==> src/rtl/pipelined_adder.sv <==
// Pipelined WIDTH-bit adder/subtractor: one CHUNK-bit slice resolved per stage, carry rippling
// between stages, valid/ready flow control with the last stage acting as the output register.
module pipelined_adder #(
    parameter int unsigned WIDTH = 8,
    parameter int unsigned CHUNK = 4
) (
    input  logic             clk_in,
    input  logic             rst_in,
    input  logic             in_valid,
    output logic             in_ready,
    input  logic [WIDTH-1:0] a_in,
    input  logic [WIDTH-1:0] b_in,
    input  logic             c_in,
    input  logic             sub_in,
    output logic             out_valid,
    input  logic             out_ready,
    output logic [WIDTH-1:0] sum_out,
    output logic             car_out,
    output logic             ovf_out
);
    localparam int unsigned STAGES = WIDTH / CHUNK;

    // Per-stage fields are packed back to back into flat vectors; these give each stage's offset.
    function automatic int unsigned sum_off(input int unsigned k);
        return CHUNK * k * (k + 1) / 2;
    endfunction

    function automatic int unsigned pend_off(input int unsigned k);
        return k * WIDTH - sum_off(k);
    endfunction

    logic             w_advance;
    logic [WIDTH-1:0] w_b_eff;
    logic             w_cin_eff;

    assign w_advance = !out_valid || out_ready;
    assign in_ready  = w_advance;
    assign w_b_eff   = sub_in ? ~b_in : b_in;
    assign w_cin_eff = sub_in | c_in;

    generate
        if (STAGES == 1) begin : g_single
            logic             r_valid;
            logic             r_carry;
            logic             r_cmsb;
            logic [WIDTH-1:0] r_sum;
            logic [WIDTH:0]   w_add;
            logic             w_cmsb;

            assign w_add  = {1'b0, a_in} + {1'b0, w_b_eff} + {{WIDTH{1'b0}}, w_cin_eff};
            assign w_cmsb = a_in[WIDTH-1] ^ w_b_eff[WIDTH-1] ^ w_add[WIDTH-1];

            always_ff @(posedge clk_in) begin
                if (rst_in) begin
                    r_valid <= 1'b0;
                    r_sum   <= '0;
                    r_carry <= 1'b0;
                    r_cmsb  <= 1'b0;
                end else if (w_advance) begin
                    r_valid <= in_valid;
                    r_sum   <= w_add[WIDTH-1:0];
                    r_carry <= w_add[WIDTH];
                    r_cmsb  <= w_cmsb;
                end
            end

            assign out_valid = r_valid;
            assign sum_out   = r_sum;
            assign car_out   = r_carry;
            assign ovf_out   = r_carry ^ r_cmsb;
        end else begin : g_multi
            localparam int unsigned SumTot  = sum_off(STAGES);
            localparam int unsigned PendTot = pend_off(STAGES);

            logic [STAGES-1:0]  r_valid;
            logic [STAGES-1:0]  r_carry;
            logic [SumTot-1:0]  r_sum;
            logic [PendTot-1:0] r_a;
            logic [PendTot-1:0] r_b;
            logic               r_cmsb;

            logic [STAGES-1:0]  w_valid_d;
            logic [STAGES-1:0]  w_carry_d;
            logic [SumTot-1:0]  w_sum_d;
            logic [PendTot-1:0] w_a_d;
            logic [PendTot-1:0] w_b_d;
            logic               w_cmsb_d;

            for (genvar k = 0; k < STAGES; k++) begin : g_stage
                localparam int unsigned SO = sum_off(k);
                localparam int unsigned PW = WIDTH - (k + 1) * CHUNK;

                logic [CHUNK-1:0] w_a_sl;
                logic [CHUNK-1:0] w_b_sl;
                logic             w_ci;
                logic [CHUNK:0]   w_add;

                if (k == 0) begin : g_first
                    assign w_a_sl       = a_in[CHUNK-1:0];
                    assign w_b_sl       = w_b_eff[CHUNK-1:0];
                    assign w_ci         = w_cin_eff;
                    assign w_valid_d[0] = in_valid;
                    assign w_a_d[PW-1:0] = a_in[WIDTH-1:CHUNK];
                    assign w_b_d[PW-1:0] = w_b_eff[WIDTH-1:CHUNK];
                end else begin : g_next
                    // Predecessor's pending slices, right-justified: slice k sits at the bottom.
                    localparam int unsigned PO = pend_off(k - 1);

                    assign w_a_sl       = r_a[PO +: CHUNK];
                    assign w_b_sl       = r_b[PO +: CHUNK];
                    assign w_ci         = r_carry[k-1];
                    assign w_valid_d[k] = r_valid[k-1];
                    assign w_sum_d[SO +: k*CHUNK] = r_sum[sum_off(k - 1) +: k*CHUNK];

                    if (PW > 0) begin : g_pend
                        assign w_a_d[pend_off(k) +: PW] = r_a[PO + CHUNK +: PW];
                        assign w_b_d[pend_off(k) +: PW] = r_b[PO + CHUNK +: PW];
                    end
                end

                assign w_add = {1'b0, w_a_sl} + {1'b0, w_b_sl} + {{CHUNK{1'b0}}, w_ci};
                assign w_carry_d[k] = w_add[CHUNK];
                assign w_sum_d[SO + k*CHUNK +: CHUNK] = w_add[CHUNK-1:0];

                if (k == STAGES - 1) begin : g_last
                    assign w_cmsb_d = w_a_sl[CHUNK-1] ^ w_b_sl[CHUNK-1] ^ w_add[CHUNK-1];
                end
            end

            always_ff @(posedge clk_in) begin
                if (rst_in) begin
                    r_valid <= '0;
                    r_carry <= '0;
                    r_sum   <= '0;
                    r_a     <= '0;
                    r_b     <= '0;
                    r_cmsb  <= 1'b0;
                end else if (w_advance) begin
                    r_valid <= w_valid_d;
                    r_carry <= w_carry_d;
                    r_sum   <= w_sum_d;
                    r_a     <= w_a_d;
                    r_b     <= w_b_d;
                    r_cmsb  <= w_cmsb_d;
                end
            end

            assign out_valid = r_valid[STAGES-1];
            assign sum_out   = r_sum[sum_off(STAGES - 1) +: WIDTH];
            assign car_out   = r_carry[STAGES-1];
            assign ovf_out   = r_carry[STAGES-1] ^ r_cmsb;
        end
    endgenerate

endmodule

==> config.mk <==
export PLATFORM = asap7
export DESIGN_NAME = pipelined_adder
export DESIGN_NICKNAME = d
export VERILOG_FILES = /design/src/rtl/pipelined_adder.sv
export SDC_FILE = /design/constraint.sdc
export NUM_CORES = 1
export LEC_CHECK = 0
export BUFFER_PORTS_ARGS = -buffer_cell BUFx4_ASAP7_75t_R
export CAP_MARGIN = 0
export CORE_ASPECT_RATIO = 1.5
export CORE_MARGIN = 2.5
export CORE_UTILIZATION = 55
export CORNER = WC
export DETAILED_ROUTE_END_ITERATION = 12
export HOLD_SLACK_MARGIN = 15.0
export PLACE_DENSITY = 0.89
export SLEW_MARGIN = 20
export SYNTH_ARGS = -nofsm -noshare
export SYNTH_HDL_FRONTEND = slang
export SYNTH_SLANG_ARGS = --single-unit
==> constraint.sdc <==
# times in ps, capacitances in fF
create_clock -name clk_in -period 460 [get_ports clk_in]
set_input_delay 23 -clock clk_in [delete_from_list [all_inputs] [get_ports clk_in]]
set_output_delay 23 -clock clk_in [all_outputs]
set_load 1 [all_outputs]
# Yosys cells after proc, flatten, opt, wreduce, memory -nomap -nowiden
# Index checks and enable logic that the tools add are counted.
[op_classes]
reduce_logical = 2
bitwise = 5
n_mux = 1
addsub = 4
[ops]
columns = ["cell", "n"]
rows = [
  ["$add A4 B4 Y5", 2],
  ["$add A5 B1 Y5", 2],
  ["$mux W8", 1],
  ["$not A8 Y8", 1],
  ["$xor A1 B1 Y1", 3],
  ["$logic_not A1 Y1", 1],
  ["$logic_or A1 B1 Y1", 1],
  ["$or A1 B1 Y1", 1],
]
[word_totals]
out_inout_bits = 12
inputBits = 22
ff_bits = 25

# Longest topological paths before layout
# Gate-level depths: netlist of run 1.
[logic_depth]
depth_word = 4
mapped_depth = 9
depth_no_buf = 8

# Least setup slack after synthesis of run 1
# OpenSTA, ideal clock, no wires.
[synth_timing]
kind = "reg2reg"
start = "register g_multi.r_a[0], in the netlist g_multi.g_stage[1].w_a_sl[0]"
end = "register g_multi.r_sum[11]"
t_required_ps = 432.4
path_stages_with_launch = 10
arrival_time_ps = 413.0
setup_ps = 27.6
setup_slack_ps = 19.4
cell_sequence = "DFFHQNx1 -> INVx1 -> FAx1 -> MAJx2 -> MAJx2 -> INVx2 -> FAx1 -> NAND2x1 -> OA211x2 -> BUFx2"
[synth_between]
elab_chain_cells = 2
[synth_lines]
columns = ["element", "line", "text"]
rows = [
  ["start: declaration", "78", "logic [PendTot-1:0] r_a;"],
  ["start signal: assignment", "142", "r_a <= w_a_d;"],
  ["$add A4 B4 Y5", "121", "assign w_add = {1'b0, w_a_sl} + {1'b0, w_b_sl} + {{CHUNK{1'b0}}, w_ci};"],
  ["$add A5 B1 Y5", "121", ""],
  ["end signal: assignment", "141", "r_sum <= w_sum_d;"],
  ["end: declaration", "77", "logic [SumTot-1:0] r_sum;"],
]
# Every way passes these cells.
# A chain may end at the register's enable or synchronous reset.

# Worst setup path in the final report of run 1
# Same ends and word-level chain as after synthesis.

==> results.cfg, run 1 <==
[min_path]
whs_path_depth = 3
holdPathEnd = g_multi.g_stage[1].w_a_sl[2]$_SDFFE_PP0P_
hp-class = input pin to register
hold_start = a_in[6]

[setup_path]
r2r_cells = 8
cp_cell_sequence = INVx1 -> FAx1 -> MAJx2 -> MAJx2 -> INVx2 -> FAx1 -> NAND2x1 -> OA211x2
max_stage_delay_ps = 91
timing.rr.start = g_multi.g_stage[1].w_a_sl[0]$_SDFFE_PP0P_
critPathRequiredTime_ps = 515
critPathKind = register to register
start_kind = register
critPathCaptureType = register
path_delay_family = adder cells
timing.rr.end = g_multi.r_sum[11]$_SDFFE_PP0P_
crit_fanout = 2
path_depth = 8
cp_slowest_cell = DFFHQNx1
rrSetupSlack_ps = 22
arrival_ps = 493
crit_buf_inv = 2

[place]
dp_hpwl_um = 305.1
gp_congestion = 0.4785
port-buffer-count = 33
dp.cells = 225
pre_cts_slack_ps = 19.93

[clock_tree]
clk_latency_ps = 73
numCtsBuffers = 3
htreeDepth = 1
clockRootBuffer = BUFx2
clock_sinks = 25
cts_buffer_depth = 2
cts_tree = built
clk_pin_slew_worst_paths_ps = 67
cts_resized = 0

[logic_synthesis]
synth.distinct_cells = 24
syn_nets = 197
yosysWarnings = 1
synthesis.area_um2 = 21.70
syn_avg_cell_area_um2 = 0.1276
yosysTopAreaCell = DFFHQNx1
synth.area.top_cells = DFFHQNx1, OA211x2, BUFx2
synthCells = 170
synth_seq_cells = 25
yosysSeqAreaShare = 0.3360
synth_top_area_frac = 0.3360

[layout]
layout_commonest_cell = BUFx4
finalNonFillerCells = 236
multi_input_area_um2 = 10.59
utilization = 0.6773
layout_common_cells = BUFx4, DFFHQNx1, OA211x2
syn2layout_area_growth_pct = 15.52
fillerInstances = 192
drive_gt1_frac = 0.5440
regArea_um2 = 7.290
fin_nets = 210
n_antenna_cell = 0

[timing]
max_freq_mhz = 2281
skew_ps = 5.731
setup_tns_ps = 0
setup_viol = 0
finalWorstSetupSlack_ps = 21.65
drv_slew = 0
worst_slew_pin_slew_ps = 180.9
grt_setup_unrepaired = false
hold_viol_final = 0
period_minus_slack_ps = 438.4
fin_crit_sh = 0.9529
slew_headroom = 0.4346

[global_routing]
grt_pass1_wl_um = 589
first_global_vias = 1288
grt_max_degree = 29
grt_usage = 0.03589
globalRouteOverflowTotal = 0

[route]
route.vias.total = 1293
dr.pass1.iters = 4
routedWlPerCell_um = 1.564
drt_iter0_markers = 26
routed_wl_um = 369
drc_errors = 0
drtAntennaViolNets = 0
viasPerCell = 5.479

[outcome]
status = finished, final reports clean

[power_and_ir_drop]
static-leakage-power_nw = 286.8
internal_power_uw = 95.90
comb_power_share = 0.317
ir_drop_mv = 2.666
power.density_mw_per_mm2 = 5200
seq_power_share = 0.471
p_sw_frac = 0.2620
clockPowerShare = 0.212
p_sw_uw = 34.14

[floorplan]
rows = 27
die_w_um = 10.13
dieArea_um2 = 128.5
core_area_um2 = 37.00
pin_count = 34
fp.dieH_um = 12.69
start_util = 0.5863

[run]
maxCapViolCount = 0
## synth_stat cells
| cell | instances |
|---|---|
| DFFHQNx1 | 25 |
| INVx1 | 20 |
| NOR3x1 | 1 |
| AND4x1 | 1 |
| NOR2x2 | 1 |
| NOR2x1 | 2 |
| INVx4 | 1 |
| OR2x2 | 4 |
| AO21x1 | 4 |
| XOR2x2 | 7 |
| XNOR2x2 | 7 |
| FAx1 | 5 |
| AOI21x1 | 1 |
| OAI21x1 | 1 |
| AOI211x1 | 3 |
| BUFx6f | 2 |
| OAI22x1 | 1 |
| BUFx3 | 2 |
| BUFx2 | 32 |
| NAND2x1 | 19 |
| AND2x2 | 3 |
| OA211x2 | 23 |
| MAJx2 | 4 |
| INVx2 | 1 |
## power by group through the flow
stage	combinational [mW]	sequential (mW)	clock, mW
6_report	0.0413	0.0614	0.0277
4_1_cts	0.0417	0.0614	0.0277
5_1_grt	0.0435	0.0618	0.0293
3_3_place_gp	0.0401	0.0634	0
3_5_place_dp	0.0408	0.0635	0
2_1_floorplan	0.0359	0.0631	0
## cell type report
type | count | area share
well taps | 54 | 0.06283
repair buffers | 44 | 0.1664
flip-flops and latches | 25 | 0.2909
multi-input cells | 87 | 0.4223
clock buffers | 4 | 0.01687
inverters | 22 | 0.04072
## logic make-up after synthesis
| group | synth area share |
|---|---|
| xor+xnor | 0.1035 |
| fa+ha+maj | 0.07124 |
| compound gates | 0.1815 |
| flops | 0.3360 |
| buf+inv | 0.1761 |
| simple gates | 0.1317 |
## per-layer routing
layer  vias up  GRT usage  routed length [µm]
M2         680    0.06047                 118
M7           -          0                   0
M4          25    0.01984                  39
M5           0    0.02539                  30
M3          55    0.07024                 180
M1         533          -                   -
M6           0          0                   0
## per-stage QoR
stage | hold WS [ps] | cell area, µm² | power (mW)
after floorplan | 14.32 | 21.70 | 0.09907
after global placement | 50.40 | 24.13 | 0.1035
after detailed placement | 51.57 | 24.13 | 0.1043
after CTS | 23.74 | 25.06 | 0.1309
after global routing | 17.85 | 25.06 | 0.1346
final | 23.79 | 25.06 | 0.1303
## worst min-delay path, cell delays in order
cell and delay (ps):
BUFx2 23, BUFx4 37, OA211x2 47
## sequential cells by signal, indices dropped and copies added, names as in the netlist
register                flops
g_multi.g_stage.w_a_sl      4
g_multi.g_stage.w_b_sl      4
g_multi.r_carry             2
g_multi.r_cmsb              1
g_multi.r_sum              12
g_multi.r_valid             2
## how the worst max path moves through the flow
stage	start	end	slack, ps
global route	g_multi.g_stage[1].w_b_sl[0]$_SDFFE_PP0P_	g_multi.r_sum[11]$_SDFFE_PP0P_	7
detailed placement	g_multi.g_stage[1].w_a_sl[0]$_SDFFE_PP0P_	g_multi.r_sum[11]$_SDFFE_PP0P_	20
global placement	g_multi.g_stage[1].w_a_sl[0]$_SDFFE_PP0P_	g_multi.r_sum[11]$_SDFFE_PP0P_	33
finish	g_multi.g_stage[1].w_a_sl[0]$_SDFFE_PP0P_	g_multi.r_sum[11]$_SDFFE_PP0P_	22
CTS	g_multi.g_stage[1].w_a_sl[0]$_SDFFE_PP0P_	g_multi.r_sum[11]$_SDFFE_PP0P_	8
floorplan	g_multi.g_stage[1].w_a_sl[0]$_SDFFE_PP0P_	g_multi.r_sum[11]$_SDFFE_PP0P_	19
## timing repair
action / in CTS / in global routing
setup endpoints to repair: 0 / 1
hold buffers: 7 / 0
setup buffers: 0 / 0
endpoints found under the hold margin: 5 / 0
(Power assumes the default switching activity.)
==> run 2: changes to the inputs <==
--- a/config.mk
+++ b/config.mk
@@ -9,11 +9,11 @@
 export CAP_MARGIN = 0
 export CORE_ASPECT_RATIO = 1.5
 export CORE_MARGIN = 2.5
-export CORE_UTILIZATION = 55
+export CORE_UTILIZATION = 37
 export CORNER = WC
 export DETAILED_ROUTE_END_ITERATION = 12
 export HOLD_SLACK_MARGIN = 15.0
-export PLACE_DENSITY = 0.89
+export PLACE_DENSITY = 0.67
 export SLEW_MARGIN = 20
 export SYNTH_ARGS = -nofsm -noshare
 export SYNTH_HDL_FRONTEND = slang
==> results.cfg, run 2 (same netlist as run 1, synthesis figures left out) <==
[timing]
max_freq_mhz = 2258
hold_viol_final = 0
skew_ps = 6.964
period_minus_slack_ps = 442.8
slew_headroom = 0.4181
finalWorstSetupSlack_ps = 17.21
grt_setup_unrepaired = false
fin_crit_sh = 0.9626
setup_viol = 0
finalHoldWorstSlack_ps = 17.17
setup_tns_ps = 0
worst_slew_pin_slew_ps = 186.2
drv_slew = 0

[global_routing]
grt_pass1_wl_um = 613
grt_max_degree = 29
globalRouteOverflowTotal = 0
first_global_vias = 1326
grt_usage = 0.02916

[layout]
n_antenna_cell = 0
fin_nets = 210
syn2layout_area_growth_pct = 16.67
top_register = g_multi.r_sum
layout_common_cells = BUFx4, DFFHQNx1, OA211x2
layout_commonest_cell = BUFx4
drive_gt1_frac = 0.5440
fillerInstances = 292
largest_reg_flops = 12

[setup_path]
arrival_ps = 495
crit_fanout = 2
timing.rr.end = g_multi.r_sum[11]$_SDFFE_PP0P_
rrSetupSlack_ps = 17
critPathCaptureType = register
start_kind = register
timing.rr.start = g_multi.g_stage[1].w_a_sl[0]$_SDFFE_PP0P_
r2r_cells = 8
critPathKind = register to register
critPathRequiredTime_ps = 512

[route]
viasPerCell = 5.097
route.vias.total = 1264
drt_iter0_markers = 19
drc_errors = 0
drtAntennaViolNets = 0
dr.pass1.iters = 4
m2Wirelength_um = 128
wl_m4_um = 48
top_layer = M5
routed_wl_um = 370
routedWlPerCell_um = 1.492
route.m3.wl_um = 173

[power_and_ir_drop]
static-leakage-power_nw = 285.0
ir_drop_mv = 1.278
power.density_mw_per_mm2 = 4901

[place]
dp_hpwl_um = 301.4
pre_cts_slack_ps = 25.84
gp_congestion = 0.5092
port-buffer-count = 33

[min_path]
hp-class = input pin to register
hold_start = rst_in
whs_path_depth = 4
holdPathEnd = g_multi.r_sum[3]$_SDFFE_PP0P_

[clock_tree]
numCtsBuffers = 3
clockRootBuffer = BUFx2
clk_pin_slew_worst_paths_ps = 63
cts_tree = built
cts_buffer_depth = 2
clock_sinks = 25
cts_setup_buffers = 0
htreeDepth = 1
clk_latency_ps = 72

[floorplan]
die_w_um = 11.25
dieArea_um2 = 161.8
fp.dieH_um = 14.38
start_util = 0.3921
rows = 33
pin_count = 34
core_area_um2 = 55.33

[run]
maxCapViolCount = 0

[outcome]
status = finished, final reports clean
## run 2: cell types whose count changed in the layout (fill, tap and decap cells not counted)
| cell | before | now |
|---|---|---|
| BUFx10 | 1 | 0 |
| BUFx2 | 14 | 13 |
| BUFx3 | 0 | 2 |
## run 2: final cells by class
| class | instances | area (µm²) | share of cell area |
|---|---|---|---|
| clock buffer | 4 | 0.2916 | 0.01152 |
| inverter | 22 | 1.021 | 0.04032 |
| multi-input combinational | 87 | 10.59 | 0.4182 |
| sequential | 25 | 7.290 | 0.2880 |
| tap | 66 | 1.925 | 0.07604 |
| timing repair buffer | 44 | 4.199 | 0.1659 |
## run 2: where the power goes
group / switching [mW] / total (mW) / internal (mW)
combinational: 0.0157 / 0.0414 / 0.0255
clock: 0.0144 / 0.0213 / 0.00692
sequential: 0.00310 / 0.0613 / 0.0581
## run 2: layer usage
layer  global-route usage  vias up
M5                0.01702        0
M4                0.02111       14
M1                      -      534
M6                      0        0
M3                0.05412       48
M2                0.05194      668
M7                      0        -
## run 2: timing repair
item	4_1_cts	5_1_grt
resized for setup	0	0
hold buffers	6	0
endpoints found under the hold margin	5	0
## run 2: stage by stage
| step | power (mW) | area (µm²) | cells | util |
|---|---|---|---|---|
| 2_1_floorplan | 0.09907 | 21.70 | 170 | - |
| 3_3_place_gp | 0.1042 | 24.58 | 238 | 0.4443 |
| 3_5_place_dp | 0.1047 | 24.58 | 238 | 0.4443 |
| 4_1_cts | 0.1251 | 25.31 | 248 | 0.4574 |
| 5_1_grt | 0.1286 | 25.31 | 248 | 0.4574 |
| 6_report | 0.1241 | 25.31 | 248 | 0.4574 |
## run 2: critical path, cell delays in order (launching register included)
cell,delay [ps]
DFFHQNx1,87
INVx1,31
FAx1,52
MAJx2,55
MAJx2,44
INVx2,17
FAx1,69
NAND2x1,27
OA211x2,41
## run 2: worst max-delay path by stage
stage,startpoint,endpoint,depth (start not counted)
after global placement,g_multi.g_stage[1].w_a_sl[0]$_SDFFE_PP0P_,g_multi.r_sum[11]$_SDFFE_PP0P_,8
after CTS,g_multi.g_stage[1].w_a_sl[0]$_SDFFE_PP0P_,g_multi.r_sum[11]$_SDFFE_PP0P_,8
after global routing,g_multi.g_stage[1].w_a_sl[0]$_SDFFE_PP0P_,g_multi.r_sum[11]$_SDFFE_PP0P_,8
final,g_multi.g_stage[1].w_a_sl[0]$_SDFFE_PP0P_,g_multi.r_sum[11]$_SDFFE_PP0P_,8
after detailed placement,g_multi.g_stage[1].w_a_sl[0]$_SDFFE_PP0P_,g_multi.r_sum[11]$_SDFFE_PP0P_,8
after floorplan,g_multi.g_stage[1].w_a_sl[0]$_SDFFE_PP0P_,g_multi.r_sum[11]$_SDFFE_PP0P_,9
==> run 3: changes to the inputs <==
--- a/config.mk
+++ b/config.mk
@@ -8,12 +8,12 @@
 export BUFFER_PORTS_ARGS = -buffer_cell BUFx4_ASAP7_75t_R
 export CAP_MARGIN = 0
 export CORE_ASPECT_RATIO = 1.5
-export CORE_MARGIN = 2.5
-export CORE_UTILIZATION = 37
+export CORE_MARGIN = 1.5
+export CORE_UTILIZATION = 55
 export CORNER = WC
 export DETAILED_ROUTE_END_ITERATION = 12
 export HOLD_SLACK_MARGIN = 15.0
-export PLACE_DENSITY = 0.67
+export PLACE_DENSITY = 0.89
 export SLEW_MARGIN = 20
 export SYNTH_ARGS = -nofsm -noshare
 export SYNTH_HDL_FRONTEND = slang
==> results.cfg, run 3 (same netlist as run 1, synthesis figures left out) <==
[outcome]
status = finished, final reports clean

[floorplan]
start_util = 0.5653
pin_count = 34
dieArea_um2 = 86.90
core_area_um2 = 38.37
fp.dieH_um = 10.69
die_w_um = 8.128
rows = 28

[setup_path]
max_stage_delay_ps = 91
crit_fanout = 2
cp-startpoint = g_multi.r_carry[0]$_SDFFE_PP0P_
cp_cell_sequence = INVx1 -> FAx1 -> MAJx2 -> MAJx2 -> INVx2 -> FAx1 -> NAND2x1 -> OA211x2
critPathRequiredTime_ps = 515
cp_slowest_cell = DFFHQNx1
timing.rr.start = g_multi.r_carry[0]$_SDFFE_PP0P_
critPathCaptureType = register
critPathKind = register to register
arrival_ps = 491
start_kind = register

[layout]
layout_common_cells = BUFx4, DFFHQNx1, OA211x2
layout_commonest_cell = BUFx4
fin_nets = 209
drive_gt1_frac = 0.5414
n_antenna_cell = 0
syn2layout_area_growth_pct = 16.53
largest_reg_flops = 12
top_register = g_multi.r_sum
fin_area_um2 = 25.28

[min_path]
hold_start = in_valid
hp-class = input pin to register

[route]
route.m3.wl_um = 185
viasPerCell = 5.489
drc_errors = 0
m2Wirelength_um = 115
drt_iter0_markers = 37
routed_wl_um = 345
wl_m4_um = 24
drtAntennaViolNets = 0
route.vias.total = 1301
routedWlPerCell_um = 1.456
dr.pass1.iters = 3

[timing]
grt_setup_unrepaired = false
fin_crit_sh = 0.9492
finalHoldWorstSlack_ps = 21.99
setup_viol = 0
slew_headroom = 0.4207
hold_viol_final = 0
drv_slew = 0
skew_ps = 8.466
setup_tns_ps = 0
max_freq_mhz = 2290
period_minus_slack_ps = 436.6
worst_slew_pin_slew_ps = 185.4

[global_routing]
grt_usage = 0.05082
first_global_vias = 1317
grt_pass1_wl_um = 584
globalRouteOverflowTotal = 0
grt_max_degree = 29

[power_and_ir_drop]
finalPower_uw = 140.8
p_sw_frac = 0.2471
seq_power_share = 0.437
power.density_mw_per_mm2 = 5569
internal_power_uw = 105.7
static-leakage-power_nw = 291.6
comb_power_share = 0.292
ir_drop_mv = 4.501
p_sw_uw = 34.79
clockPowerShare = 0.271

[clock_tree]
numCtsBuffers = 3
cts_tree = built
clk_latency_ps = 76
clockRootBuffer = BUFx2
clock_sinks = 25
clk_pin_slew_worst_paths_ps = 70
htreeDepth = 1
cts_buffer_depth = 2

[place]
place_area_um2 = 24.12
port-buffer-count = 33
dp_hpwl_um = 274.7
gp_congestion = 0.4984

[run]
maxCapViolCount = 0
## run 3: power groups by stage
stage / combinational (mW) / clock, mW / sequential [mW]
2_1_floorplan: 0.0359 / 0 / 0.0631
3_3_place_gp: 0.0397 / 0 / 0.0634
3_5_place_dp: 0.0403 / 0 / 0.0635
4_1_cts: 0.0412 / 0.0384 / 0.0615
5_1_grt: 0.0432 / 0.0395 / 0.0619
6_report: 0.0411 / 0.0382 / 0.0615
## run 3: timing repair
| action | 4_1_cts | 5_1_grt |
|---|---|---|
| hold buffers | 6 | 0 |
| gates resized for setup | 0 | 0 |
| endpoints found under the setup margin | 0 | 1 |
| setup buffers | 0 | 1 |
| hold endpoints to repair | 5 | 0 |
## run 3: final timing paths
kind	end	slack (ps)	cells past startpoint
min	g_multi.r_valid[0]$_SDFFE_PP0P_	22	3
max reg2reg	g_multi.r_sum[11]$_SDFFE_PP0P_	23	8
max	g_multi.r_sum[11]$_SDFFE_PP0P_	23	8
min reg2reg	g_multi.r_valid[1]$_SDFFE_PP0P_	108	2
## run 3: area by class of cell
cell class              count  area [µm²]
repair buffers             43       4.097
clock buffers               4      0.6561
flip-flops and latches     25       7.290
inverters                  22       1.021
well taps                  56       1.633
multi-input cells          87       10.59
fillers                   193       13.09
## run 3: layer usage
layer | share of wire | global-route usage | up-vias
M1 | - | - | 531
M2 | 0.33 | 0.09269 | 693
M3 | 0.54 | 0.1133 | 59
M4 | 0.070 | 0.01588 | 18
M5 | 0.052 | 0.02303 | 0
M6 | 0 | 0 | 0
M7 | 0 | 0 | -
## run 3: worst max-delay path, delay by kind of cell, from the launching register on
kind,cells,cell delay (ps)
DFF,1,91
buffers and inverters,2,48
adders and majority gates,4,206
and+or+nand+nor,1,27
AOI/OAI and AO/OA,1,42
## run 3: metrics by stage
step             util  setup WS [ps]  instances
6_report       0.6588          23.37        237
5_1_grt        0.6588          6.376        237
4_1_cts        0.6569          9.706        236
3_5_place_dp   0.6284          27.34        226
3_3_place_gp   0.6284          33.18        226
2_1_floorplan       -          19.42        170
